`config.mk`:
```
export PLATFORM = ihp-sg13g2
export DESIGN_NAME = vz16_fetch_queue
export DESIGN_NICKNAME = d
export VERILOG_FILES = /design/src/rtl/vz16_fetch_queue.sv
export SDC_FILE = /design/constraint.sdc
export NUM_CORES = 1
export LEC_CHECK = 0
export BUFFER_PORTS_ARGS = -buffer_cell sg13g2_buf_1
export CAP_MARGIN = 20
export CORE_MARGIN = 25
export CORE_UTILIZATION = 50
export CTS_BUF_LIST = sg13g2_buf_16
export DETAILED_ROUTE_END_ITERATION = 8
export GPL_TIMING_DRIVEN = 0
export PLACE_DENSITY_LB_ADDON = 0.05
export SETUP_SLACK_MARGIN = 0.15
export SKIP_CTS_REPAIR_TIMING = 1
export SLEW_MARGIN = 0
export SYNTH_ARGS = -nofsm -noshare
export SYNTH_HDL_FRONTEND = slang
export SYNTH_SLANG_ARGS = --single-unit
```
`constraint.sdc`:
```
create_clock -name clk -period 1.2 [get_ports clk]
set_input_delay 0.12 -clock clk [delete_from_list [all_inputs] [get_ports clk]]
set_output_delay 0.12 -clock clk [all_outputs]
set_load 0.02 [all_outputs]
```
`src/rtl/vz16_fetch_queue.sv`:
```
// rtl/vz16_fetch_queue.sv - dual-issue instruction fetch queue feeding the VZ16 decoders
//
// Compacts up to two 16-bit instructions per cycle into a circular buffer and
// presents the oldest two, in program order, to decode lanes 0 and 1.
//
// Ports:
//   clk, rst_n           clock, asynchronous active-low reset
//   flush                redirect; empties the queue on the next edge
//   in_valid, in_mask    fetch packet present, per-slot valid bits
//   in_inst0, in_inst1   slot instructions
//   in_pc                PC of slot 0 (slot 1 is in_pc + 1)
//   in_ready             room for a full two-slot packet
//   out_valid            decode lane valids
//   out_inst0/1, out_pc0/1  oldest and second-oldest entries
//   out_take             decode consumption (00, 01, 11)
//   occupancy            current entry count

module vz16_fetch_queue #(
  parameter int DEPTH = 8,
  parameter int PTR_W = $clog2(DEPTH)
) (
  input  logic             clk,
  input  logic             rst_n,
  input  logic             flush,
  input  logic             in_valid,
  input  logic [1:0]       in_mask,
  input  logic [15:0]      in_inst0,
  input  logic [15:0]      in_inst1,
  input  logic [15:0]      in_pc,
  output logic             in_ready,
  output logic [1:0]       out_valid,
  output logic [15:0]      out_inst0,
  output logic [15:0]      out_inst1,
  output logic [15:0]      out_pc0,
  output logic [15:0]      out_pc1,
  input  logic [1:0]       out_take,
  output logic [PTR_W:0]   occupancy
);

  localparam logic [PTR_W:0] READY_LIMIT = (PTR_W+1)'(DEPTH - 1);

  logic [15:0] mem_inst [DEPTH];
  logic [15:0] mem_pc   [DEPTH];

  logic [PTR_W-1:0] head;
  logic [PTR_W-1:0] tail;
  logic [PTR_W:0]   count;

  logic [PTR_W-1:0] head_p1;
  logic [PTR_W-1:0] tail_p1;

  logic             enq_fire;
  logic [1:0]       enq_n;
  logic             wr0_en;
  logic             wr1_en;
  logic [15:0]      wr0_inst;
  logic [15:0]      wr0_pc;
  logic [15:0]      pc_slot1;

  logic             deq0;
  logic             deq1;
  logic [1:0]       deq_n;

  assign head_p1  = head + PTR_W'(1);
  assign tail_p1  = tail + PTR_W'(1);
  assign pc_slot1 = in_pc + 16'd1;

  // Readiness depends on registered count only; a same-cycle dequeue earns no credit.
  assign in_ready = (count < READY_LIMIT);
  assign enq_fire = in_valid && in_ready && !flush;

  // Compaction: the first written entry is slot 0 unless only slot 1 is valid.
  always_comb begin
    wr0_en   = 1'b0;
    wr1_en   = 1'b0;
    wr0_inst = in_inst0;
    wr0_pc   = in_pc;
    enq_n    = 2'd0;
    if (enq_fire) begin
      case (in_mask)
        2'b01: begin
          wr0_en = 1'b1;
          enq_n  = 2'd1;
        end
        2'b10: begin
          wr0_en   = 1'b1;
          wr0_inst = in_inst1;
          wr0_pc   = pc_slot1;
          enq_n    = 2'd1;
        end
        2'b11: begin
          wr0_en = 1'b1;
          wr1_en = 1'b1;
          enq_n  = 2'd2;
        end
        default: ;
      endcase
    end
  end

  assign out_valid[0] = (count != '0);
  assign out_valid[1] = (count > (PTR_W+1)'(1));

  // Lane 1 is taken only alongside lane 0, so an illegal 2'b10 consumes nothing.
  assign deq0  = out_take[0] && out_valid[0];
  assign deq1  = out_take[1] && out_take[0] && out_valid[1];
  assign deq_n = {1'b0, deq0} + {1'b0, deq1};

  always_ff @(posedge clk or negedge rst_n) begin
    if (!rst_n) begin
      head  <= '0;
      tail  <= '0;
      count <= '0;
    end else if (flush) begin
      head  <= '0;
      tail  <= '0;
      count <= '0;
    end else begin
      head  <= head + PTR_W'(deq_n);
      tail  <= tail + PTR_W'(enq_n);
      count <= count + (PTR_W+1)'(enq_n) - (PTR_W+1)'(deq_n);
    end
  end

  // Entry contents need no reset; validity is tracked by count alone.
  always_ff @(posedge clk) begin
    if (wr0_en) begin
      mem_inst[tail] <= wr0_inst;
      mem_pc[tail]   <= wr0_pc;
    end
    if (wr1_en) begin
      mem_inst[tail_p1] <= in_inst1;
      mem_pc[tail_p1]   <= pc_slot1;
    end
  end

  assign out_inst0 = mem_inst[head];
  assign out_pc0   = mem_pc[head];
  assign out_inst1 = mem_inst[head_p1];
  assign out_pc1   = mem_pc[head_p1];
  assign occupancy = count;

  always_ff @(posedge clk) begin
    if (rst_n) begin
      assert (out_take != 2'b10);
    end
  end

endmodule

```
==> impl_metrics.csv, run 1 <==
group,metric,value,unit
finish,stdcell_area,47100,sq um
power,p_per_area,898,nW/um^2
synth,syn_inst,1708,
status,status,"finished with violations",
routing,viasPerCell,7.49,
routing,antenna_left,0,
grt,grt_pass1_vias,15500,
die,boundaryPins,127,
timing,period_share,1.41,
die,die_h,299,microns
synth,synth_most_common_cell,"dfrbpq_1",
grt,grt_max_degree,9,
hold_path,hp-class,"in2reg",
worst_setup_path,crit_path_max_fanout,8,
synth,synth_area,31000,sq um
placed_design,placed_area,35900,sq um
routing,routed_wl,115000,microns
timing,worst_slack,-0.486,ns
die,core,61100,sq um
placed_design,dp_hpwl,78800,microns
job,cap_viol_max_count,0,
timing,slew_viol_final,0,
placed_design,place.gp.congestion,0.530,
finish,drive_above_1_share,0.266,
synth,synthTopCellsByArea,"dfrbpq_1 42%, mux4_1 15%, o21ai_1 7.5%, a22oi_1 7.0%, mux2_1 4.9%",
finish,n_antenna_cell,0,
synth,yosys.area.top_type,"dfrbpq_1",
grt,track_usage,0.146,
routing,dr.first_iter.drc_count,2228,
finish,fin_nets,2487,
clocking,cts_tree,"done",
synth,syn_area_per_cell,18.2,sq um
worst_setup_path,worstPathArrival,1.82,ns
worst_setup_path,cp-start-kind,"register",
clocking,clk_pin_slew,0.03,ns
clocking,root_buffer,"buf_16",
routing,route.detailed.drc,0,
timing,fin_crit,1.69,ns
worst_setup_path,path_buf_inv,9,
finish,multi_input_area,15500,sq um
timing,max-slew-margin-rel,0.865,
timing,hold_violations,0,
finish,ff_latch_area,13000,sq um
timing,fanout_violations,0,
clocking,clk_latency,0.27,ns
worst_setup_path,slowest_delay,0.19,ns
timing,worstMarginPinSlew,0.339,ns
synth,ys_ff_latch,266,
timing,clock_skew,0.00809,ns
timing,rsz0062_at_grt,"true",
clocking,clkSinkCount,266,
finish,area_growth,51.7,%
die,die_w,299,microns
routing,wl_per_cell,47.3,microns
clocking,cts_max_level,3,
die,nWellTaps,0,
worst_setup_path,crit_path_cell_trace,"buf_8 -> and3_1 -> buf_2 -> nor3_2 -> buf_8 -> buf_16 -> buf_16 -> nand4_1 -> buf_2 -> buf_8 -> buf_16 -> buf_1 -> o21ai_1",
worst_setup_path,endpoint_kind,"register",
synth,synth_top_area_share,0.420,
worst_setup_path,crit_path_top_delay_cell,"dfrbpq_2",
grt,grt_pass1_wl,141000,microns
power,p_leak,1440,nW
timing,whs,0.0449,ns
die,die_area,89500,sq um
placed_design,place_ws,-1.29,ns
routing,num_vias,18300,
synth,synth_warnings,1,
synth,synth-seq-area-share,0.420,
synth,synth_common_cells,"266 x dfrbpq_1, 255 x o21ai_1, 200 x a22oi_1",
clocking,cts.path.max_buffers,3,
synth,ys.flop_type,"dfrbpq_1",
worst_setup_path,worstPathRequired,1.34,ns
grt,grt_antenna_before_repair,0,
synth,synth_cell_types,39,
clocking,cts-buffers-inserted,43,
finish,fillerInstances,2211,
die,start_util,0.508,
timing,finalSetupViolations,328,
placed_design,io_buffers,77,
status,violations,"negative setup slack",
power,ir_drop,22.9,mV
grt,overflow,0,
worst_setup_path,crit_type,"reg2reg",
timing,max_freq,593,MHz
die,rows,65,
worst_setup_path,cp_top_family,"buffers and inverters",
routing,first_pass_iters,5,
## routing by layer
| metal | part of all wire | GRT usage | wire length [microns] | vias to the layer above |
|---|---|---|---|---|
| Metal4 | 0.14 | 0.0193 | 16000 | 73 |
| Metal3 | 0.41 | 0.231 | 47100 | 1533 |
| Metal5 | 0.0053 | 0 | 608 | - |
| Metal2 | 0.45 | 0.347 | 51400 | 8813 |
| Metal1 | - | - | - | 7831 |
## layout by cell type, fill, tap and decap left out, types with 5 or more instances in the layout
cell type / netlist / final
nand2_2: 3 / 30
nand2_1: 165 / 138
and4_1: 5 / 5
nor2b_1: 26 / 25
nor2_1: 78 / 61
xor2_1: 5 / 5
a21o_1: 7 / 7
buf_16: 1 / 200
buf_1: 107 / 186
nand2b_1: 11 / 9
inv_1: 56 / 54
buf_2: 90 / 117
and2_1: 20 / 19
dfrbpq_1: 266 / 261
nor2_2: 3 / 20
nand3_1: 7 / 7
mux4_1: 126 / 126
mux2_2: 0 / 14
nor4_2: 3 / 6
tiehi: 1 / 256
dfrbpq_2: 0 / 5
a22oi_1: 200 / 200
and3_1: 8 / 8
a221oi_1: 28 / 28
mux2_1: 84 / 70
o21ai_1: 255 / 255
buf_4: 43 / 44
nand4_1: 9 / 9
a21oi_1: 27 / 17
buf_8: 10 / 177
nor3_2: 6 / 13
xnor2_1: 24 / 24
nor3_1: 14 / 7
a21oi_2: 2 / 12
## final timing paths
check                                start               to  slack, ns  cells past startpoint
setup / recovery              occupancy[2]  mem_inst[4][15]      -0.49                     13
min in group asynchronous            rst_n          tail[1]       0.11                      1
max in group asynchronous            rst_n          head[2]       0.77                      2
hold reg to reg            mem_inst[3][11]  mem_inst[3][11]       0.30                      2
setup reg to reg              occupancy[2]  mem_inst[4][15]      -0.49                     13
hold / removal                   in_pc[10]    mem_pc[0][10]       0.04                      3
## per-stage QoR
step           cells  power [mW]   util  TNS, ns
6_report        2436        42.2  0.770  -110.14
5_1_grt         2436        43.2  0.770  -134.72
4_1_cts         2236        37.2  0.625  -255.25
3_5_place_dp    2186        28.1  0.588  -234.34
3_3_place_gp    2040        27.5  0.571   -78.08
2_1_floorplan   1963        24.2      -    -6.53
## cells by family (layout without fill, tap and decap cells)
logic type | Yosys count | in the layout | synth area share
other | 1 | 256 | 0.000234
XOR/XNOR | 29 | 29 | 0.0136
flip-flops | 266 | 266 | 0.420
AND/OR/NAND/NOR | 373 | 373 | 0.101
buffers and inverters | 310 | 783 | 0.0914
AO/OA/AOI/OAI | 519 | 519 | 0.169
multiplexers | 210 | 210 | 0.204
## flip-flops by register name, indices dropped and copies added (netlist names)
name       cells
head           3
mem_inst     128
occupancy      4
tail           3
mem_pc       128
## area by class of cell
class | instances | area share
multi-input combinational | 1131 | 0.329
sequential | 266 | 0.277
timing repair buffer | 423 | 0.188
buffer | 251 | 0.110
clock buffer | 50 | 0.0482
tie | 256 | 0.0395
inverter | 59 | 0.00783
## worst min-delay path, cell delays in order
cell     delay (ns)
buf_2          0.07
o21ai_1        0.04
nand2_1        0.04
## power breakdown
group	switching (mW)	internal, mW
clock	3.15	6.06
combinational	7.05	10.6
sequential	0.975	14.4
No activity file was read; power rests on OpenSTA's default activity.
==> run 2, diff against run 1 <==
--- a/config.mk
+++ b/config.mk
@@ -7,10 +7,12 @@
 export LEC_CHECK = 0
 export BUFFER_PORTS_ARGS = -buffer_cell sg13g2_buf_1
 export CAP_MARGIN = 20
+export CORE_ASPECT_RATIO = 1.4
 export CORE_MARGIN = 25
 export CORE_UTILIZATION = 50
 export CTS_BUF_LIST = sg13g2_buf_16
 export DETAILED_ROUTE_END_ITERATION = 8
+export GPL_ROUTABILITY_DRIVEN = 0
 export GPL_TIMING_DRIVEN = 0
 export PLACE_DENSITY_LB_ADDON = 0.05
 export SETUP_SLACK_MARGIN = 0.15
==> run 2 against run 1 <==
Net effect: the run still ends with negative setup slack unresolved; sequential power is essentially flat; critical endpoint is now mem_inst[4][8]; utilization grew 1.3 points; combinational power grew 13%; clock skew grew 0.0031 ns; cell count grew 1.2%; highest routed layer unchanged; non-clock buffer count grew 29; design area grew 1.6%; sequential share of layout area shrank 0.44 points.
==> impl_metrics.csv, run 2 (same netlist as run 1, synthesis figures left out) <==
group,metric,value,unit
die,die_w,261,microns
power,clockPowerShare,0.207,
clocking,cts_max_level,3,
timing,whs,0.0293,ns
finish,area_growth,54.1,%
timing,finalSetupViolations,331,
finish,fin_nets,2516,
timing,worst_slack,-0.647,ns
placed_design,io_buffers,77,
finish,n_antenna_cell,0,
grt,overflow,0,
power,p_sw,11.8,mW
clocking,cts.path.max_buffers,3,
die,nWellTaps,0,
grt,grt_antenna_before_repair,0,
clocking,cts-buffers-inserted,43,
timing,period_share,1.54,
grt,grt_max_degree,9,
power,swShare,0.265,
timing,rsz0062_at_grt,"true",
power,p_total,44.5,mW
timing,fin_crit,1.85,ns
timing,max-slew-margin-rel,0.854,
timing,clock_skew,0.0112,ns
clocking,clkSinkCount,266,
routing,routed_wl,126000,microns
timing,worstMarginPinSlew,0.367,ns
power,p_comb_frac,0.446,
clocking,root_buffer,"buf_16",
die,boundaryPins,127,
grt,grt_pass1_wl,147000,microns
worst_setup_path,cp-start-kind,"register",
die,die_area,89800,sq um
clocking,clk_latency,0.28,ns
clocking,clk_pin_slew,0.03,ns
die,rows,77,
routing,first_pass_iters,5,
die,die_h,345,microns
die,core,61100,sq um
worst_setup_path,endpoint_kind,"register",
placed_design,dp_cells,2186,
grt,track_usage,0.155,
worst_setup_path,crit_path_cell_trace,"buf_8 -> and3_1 -> buf_8 -> nor3_2 -> buf_8 -> buf_16 -> buf_16 -> nand4_1 -> buf_2 -> buf_8 -> buf_16 -> buf_16 -> o21ai_1",
status,status,"finished with violations",
power,seqPwrFrac,0.347,
die,start_util,0.508,
routing,antenna_left,0,
worst_setup_path,worstPathArrival,1.98,ns
timing,slew_viol_final,0,
routing,viasPerCell,7.76,
worst_setup_path,crit_type,"reg2reg",
finish,drive_above_1_share,0.273,
finish,final_cell_mix,"260 x dfrbpq_1, 256 x tiehi, 255 x o21ai_1",
routing,num_vias,19100,
timing,fanout_violations,0,
worst_setup_path,slowest_delay,0.30,ns
routing,route.detailed.drc,0,
timing,max_freq,541,MHz
power,power.internal,32.7,mW
routing,wl_per_cell,51.3,microns
finish,stdcell_count,2465,
timing,hold_violations,0,
finish,final_common_cell,"dfrbpq_1",
worst_setup_path,crit_path_top_delay_cell,"nand4_1",
power,ir_drop,21.1,mV
routing,dr.first_iter.drc_count,2383,
finish,final_util,0.783,
power,p_per_area,930,nW/um^2
status,violations,"negative setup slack",
clocking,cts_tree,"done",
grt,grt_pass1_vias,15500,
worst_setup_path,crit_path_max_fanout,8,
hold_path,hp-class,"in2reg",
power,p_leak,1430,nW
placed_design,dp_hpwl,85100,microns
job,cap_viol_max_count,0,
worst_setup_path,worstPathRequired,1.33,ns
-- run 2: cell types whose count changed in the layout (fill, tap and decap cells not counted), moves of 4 or more --
cell | before | now
buf_4 | 44 | 57
buf_1 | 186 | 191
mux2_2 | 14 | 18
nand2_2 | 30 | 24
buf_8 | 177 | 205
mux2_1 | 70 | 66
nand2_1 | 138 | 144
buf_2 | 117 | 98
-- run 2: per-layer routing --
metal | GRT usage | wire length, microns
Metal2 | 0.394 | 54900
Metal3 | 0.211 | 46300
Metal4 | 0.0409 | 24600
Metal5 | 0 | 526
-- run 2: power groups by stage --
stage | registers, mW | clock network, mW | logic, mW
after floorplan | 15.1 | 0 | 9.14
after global placement | 15.3 | 0 | 12.2
after detailed placement | 15.4 | 0 | 12.9
after CTS | 15.3 | 9.02 | 13.0
after global routing | 15.5 | 9.42 | 20.4
final | 15.4 | 9.22 | 19.8
-- run 2: worst paths after layout --
check	startpoint	endpoint	slack, ns	cells past startpoint
setup / recovery	occupancy[2]	mem_inst[4][8]	-0.65	13
hold / removal	in_pc[10]	mem_pc[5][10]	0.03	3
setup reg to reg	occupancy[2]	mem_inst[4][8]	-0.65	13
hold reg to reg	mem_inst[3][12]	mem_inst[3][12]	0.30	2
max in group asynchronous	rst_n	head[2]	0.80	2
min in group asynchronous	rst_n	tail[2]	0.09	1
-- run 2: through the flow --
step | setup slack [ns] | area [sq um] | setup TNS [ns]
final | -0.647 | 47800 | -155.24
after floorplan | -0.105 | 34300 | -6.53
after global placement | -0.421 | 34900 | -81.56
after detailed placement | -1.39 | 35900 | -251.63
after CTS | -1.40 | 38200 | -275.45
after global routing | -0.713 | 47800 | -181.21
-- run 2: layout make-up --
class | count | area, sq um
buffer | 251 | 5100
clock buffer | 50 | 2270
fill | 2088 | 13200
inverter | 59 | 368
multi-input combinational | 1131 | 15500
sequential | 266 | 13000
tie | 256 | 1860
timing repair buffer | 452 | 9700
-- run 2: critical path, delay by kind of cell (launching register included) --
kind / cells / cell delay [ns]
buffers and inverters: 9 / 0.88
AO/OA/AOI/OAI: 1 / 0.11
AND/OR/NAND/NOR: 3 / 0.52
flip-flops: 1 / 0.19
==> run 3, diff against run 2 <==
--- a/config.mk
+++ b/config.mk
@@ -9,7 +9,7 @@
 export CAP_MARGIN = 20
 export CORE_ASPECT_RATIO = 1.4
 export CORE_MARGIN = 25
-export CORE_UTILIZATION = 50
+export CORE_UTILIZATION = 55
 export CTS_BUF_LIST = sg13g2_buf_16
 export DETAILED_ROUTE_END_ITERATION = 8
 export GPL_ROUTABILITY_DRIVEN = 0
==> run 3 against run 2 <==
Net effect: the flow still finishes with violations (negative setup slack); wire length increased by 6.3%; via count increased by 5.4%; global-route usage increased by 1.0 points; first-iteration DRC count increased by 21%; worst hold slack improved by 0.020 ns; critical path depth increased by 1; worst setup slack got worse by 0.059 ns; largest cell class unchanged; design area decreased by 0.94%; sequential power about the same; count of clock-buffer cells in the layout unchanged; die area decreased by 7.6%.
==> impl_metrics.csv, run 3 (same netlist as run 1, synthesis figures left out) <==
group,metric,value,unit
status,status,"finished with violations",
status,violations,"negative setup slack",
placed_design,dp_hpwl,82800,microns
power,p_per_area,945,nW/um^2
grt,overflow,0,
timing,hold_violations,0,
finish,drive_above_1_share,0.264,
worst_setup_path,worstPathArrival,2.05,ns
finish,stdcell_area,47400,sq um
worst_setup_path,crit_end,"mem_pc[4][3]",
grt,track_usage,0.165,
finish,ff_latch_area,13000,sq um
die,rows,73,
finish,stdcell_count,2433,
clocking,cts_max_level,3,
job,cap_viol_max_count,0,
timing,worstMarginPinSlew,0.490,ns
routing,dr.first_iter.drc_count,2882,
worst_setup_path,cp-start-kind,"register",
worst_setup_path,worstSetupStartpoint,"occupancy[1]",
timing,fanout_violations,0,
worst_setup_path,worstPathRequired,1.35,ns
finish,final_common_cell,"dfrbpq_1",
worst_setup_path,crit_path_max_fanout,8,
grt,grt_max_degree,9,
clocking,cts.path.max_buffers,3,
power,ir_drop,21.8,mV
clocking,cts-buffers-inserted,43,
die,boundaryPins,127,
hold_path,hp-class,"in2reg",
timing,rsz0062_at_grt,"true",
placed_design,placed_area,35900,sq um
routing,num_vias,20200,
clocking,cts_tree,"done",
placed_design,io_buffers,77,
grt,grt_antenna_before_repair,0,
clocking,clkSinkCount,266,
power,p_leak,1130,nW
finish,final_util,0.858,
routing,wl_per_cell,55.2,microns
clocking,clk_pin_slew,0.03,ns
timing,whs,0.0490,ns
finish,area_growth,52.7,%
timing,fin_crit,1.91,ns
timing,worst_slack,-0.706,ns
power,p_total,44.8,mW
timing,clock_skew,0.00835,ns
die,nWellTaps,0,
finish,fin_nets,2484,
worst_setup_path,r2r_cells,14,
timing,slew_viol_final,0,
timing,finalSetupViolations,330,
worst_setup_path,crit_type,"reg2reg",
clocking,root_buffer,"buf_16",
routing,routed_wl,134000,microns
grt,grt_pass1_wl,145000,microns
placed_design,dp_cells,2186,
timing,max_freq,525,MHz
worst_setup_path,endpoint_kind,"register",
grt,grt_pass1_vias,15700,
die,core,55200,sq um
die,die_h,331,microns
finish,fillerInstances,1464,
clocking,clk_latency,0.28,ns
timing,max-slew-margin-rel,0.805,
worst_setup_path,r2r_slack,-0.71,ns
finish,n_antenna_cell,0,
routing,antenna_left,0,
timing,period_share,1.59,
worst_setup_path,rr_endpoint,"mem_pc[4][3]",
finish,final_cell_mix,"260 x dfrbpq_1, 256 x tiehi, 255 x o21ai_1",
routing,first_pass_iters,5,
finish,multi_input_area,15500,sq um
routing,viasPerCell,8.29,
die,start_util,0.562,
routing,route.detailed.drc,0,
die,die_area,83000,sq um
hold_path,hold_depth,3,
worst_setup_path,r2r-start,"occupancy[1]",
die,die_w,251,microns
==> run 3: changes by cell type in the layout (fill, tap and decap cells not counted), sizes merged <==
cell / previous run / this run
buf: 752 / 721
dlygate4sd3: 1 / 0
==> run 3: critical path, stage by stage (launching register included) <==
cell and delay (ns):
dfrbpq_2 0.19, buf_8 0.08, and3_1 0.09, buf_2 0.08, nor3_2 0.13, buf_8 0.12, buf_16 0.07, buf_16 0.06
nand4_1 0.27, buf_2 0.19, buf_8 0.10, buf_8 0.10, o21ai_1 0.05, nand2_1 0.13, nand2_1 0.10
==> run 3: through the flow <==
| stage | setup TNS [ns] | setup slack, ns |
|---|---|---|
| 6_report | -139.38 | -0.706 |
| 3_5_place_dp | -242.63 | -1.34 |
| 5_1_grt | -155.74 | -0.700 |
| 3_3_place_gp | -74.96 | -0.403 |
| 2_1_floorplan | -6.53 | -0.105 |
| 4_1_cts | -260.80 | -1.34 |
==> run 3: how the worst min path moves through the flow <==
stage                 startpoint            to
floorplan                  rst_n       head[0]
global route            in_pc[8]  mem_pc[6][8]
finish                  in_pc[8]  mem_pc[6][8]
detailed placement  mem_pc[3][8]  mem_pc[3][8]
global placement    mem_pc[3][0]  mem_pc[3][0]
CTS                     in_pc[3]  mem_pc[5][3]
==> run 3: area by class of cell <==
class,count,share of cell area
plain buffers,251,0.113
clock buffers,50,0.0479
flip-flops and latches,266,0.275
repair buffers,420,0.191
inverters,59,0.00758
tie cells,256,0.0392
multi-input cells,1131,0.326
==> run 3: layer usage <==
layer / track usage / share of wire / wire [microns]
Metal4: 0.0563 / 0.23 / 30500
Metal2: 0.405 / 0.41 / 55700
Metal3: 0.225 / 0.35 / 47500
Metal5: 0 / 0.0055 / 733
==> run 3: power breakdown <==
part           internal (mW)  switching (mW)  total [mW]
Combinational           12.1            7.93        20.0
Clock                   6.06            3.17        9.23
Sequential              14.4            1.12        15.5
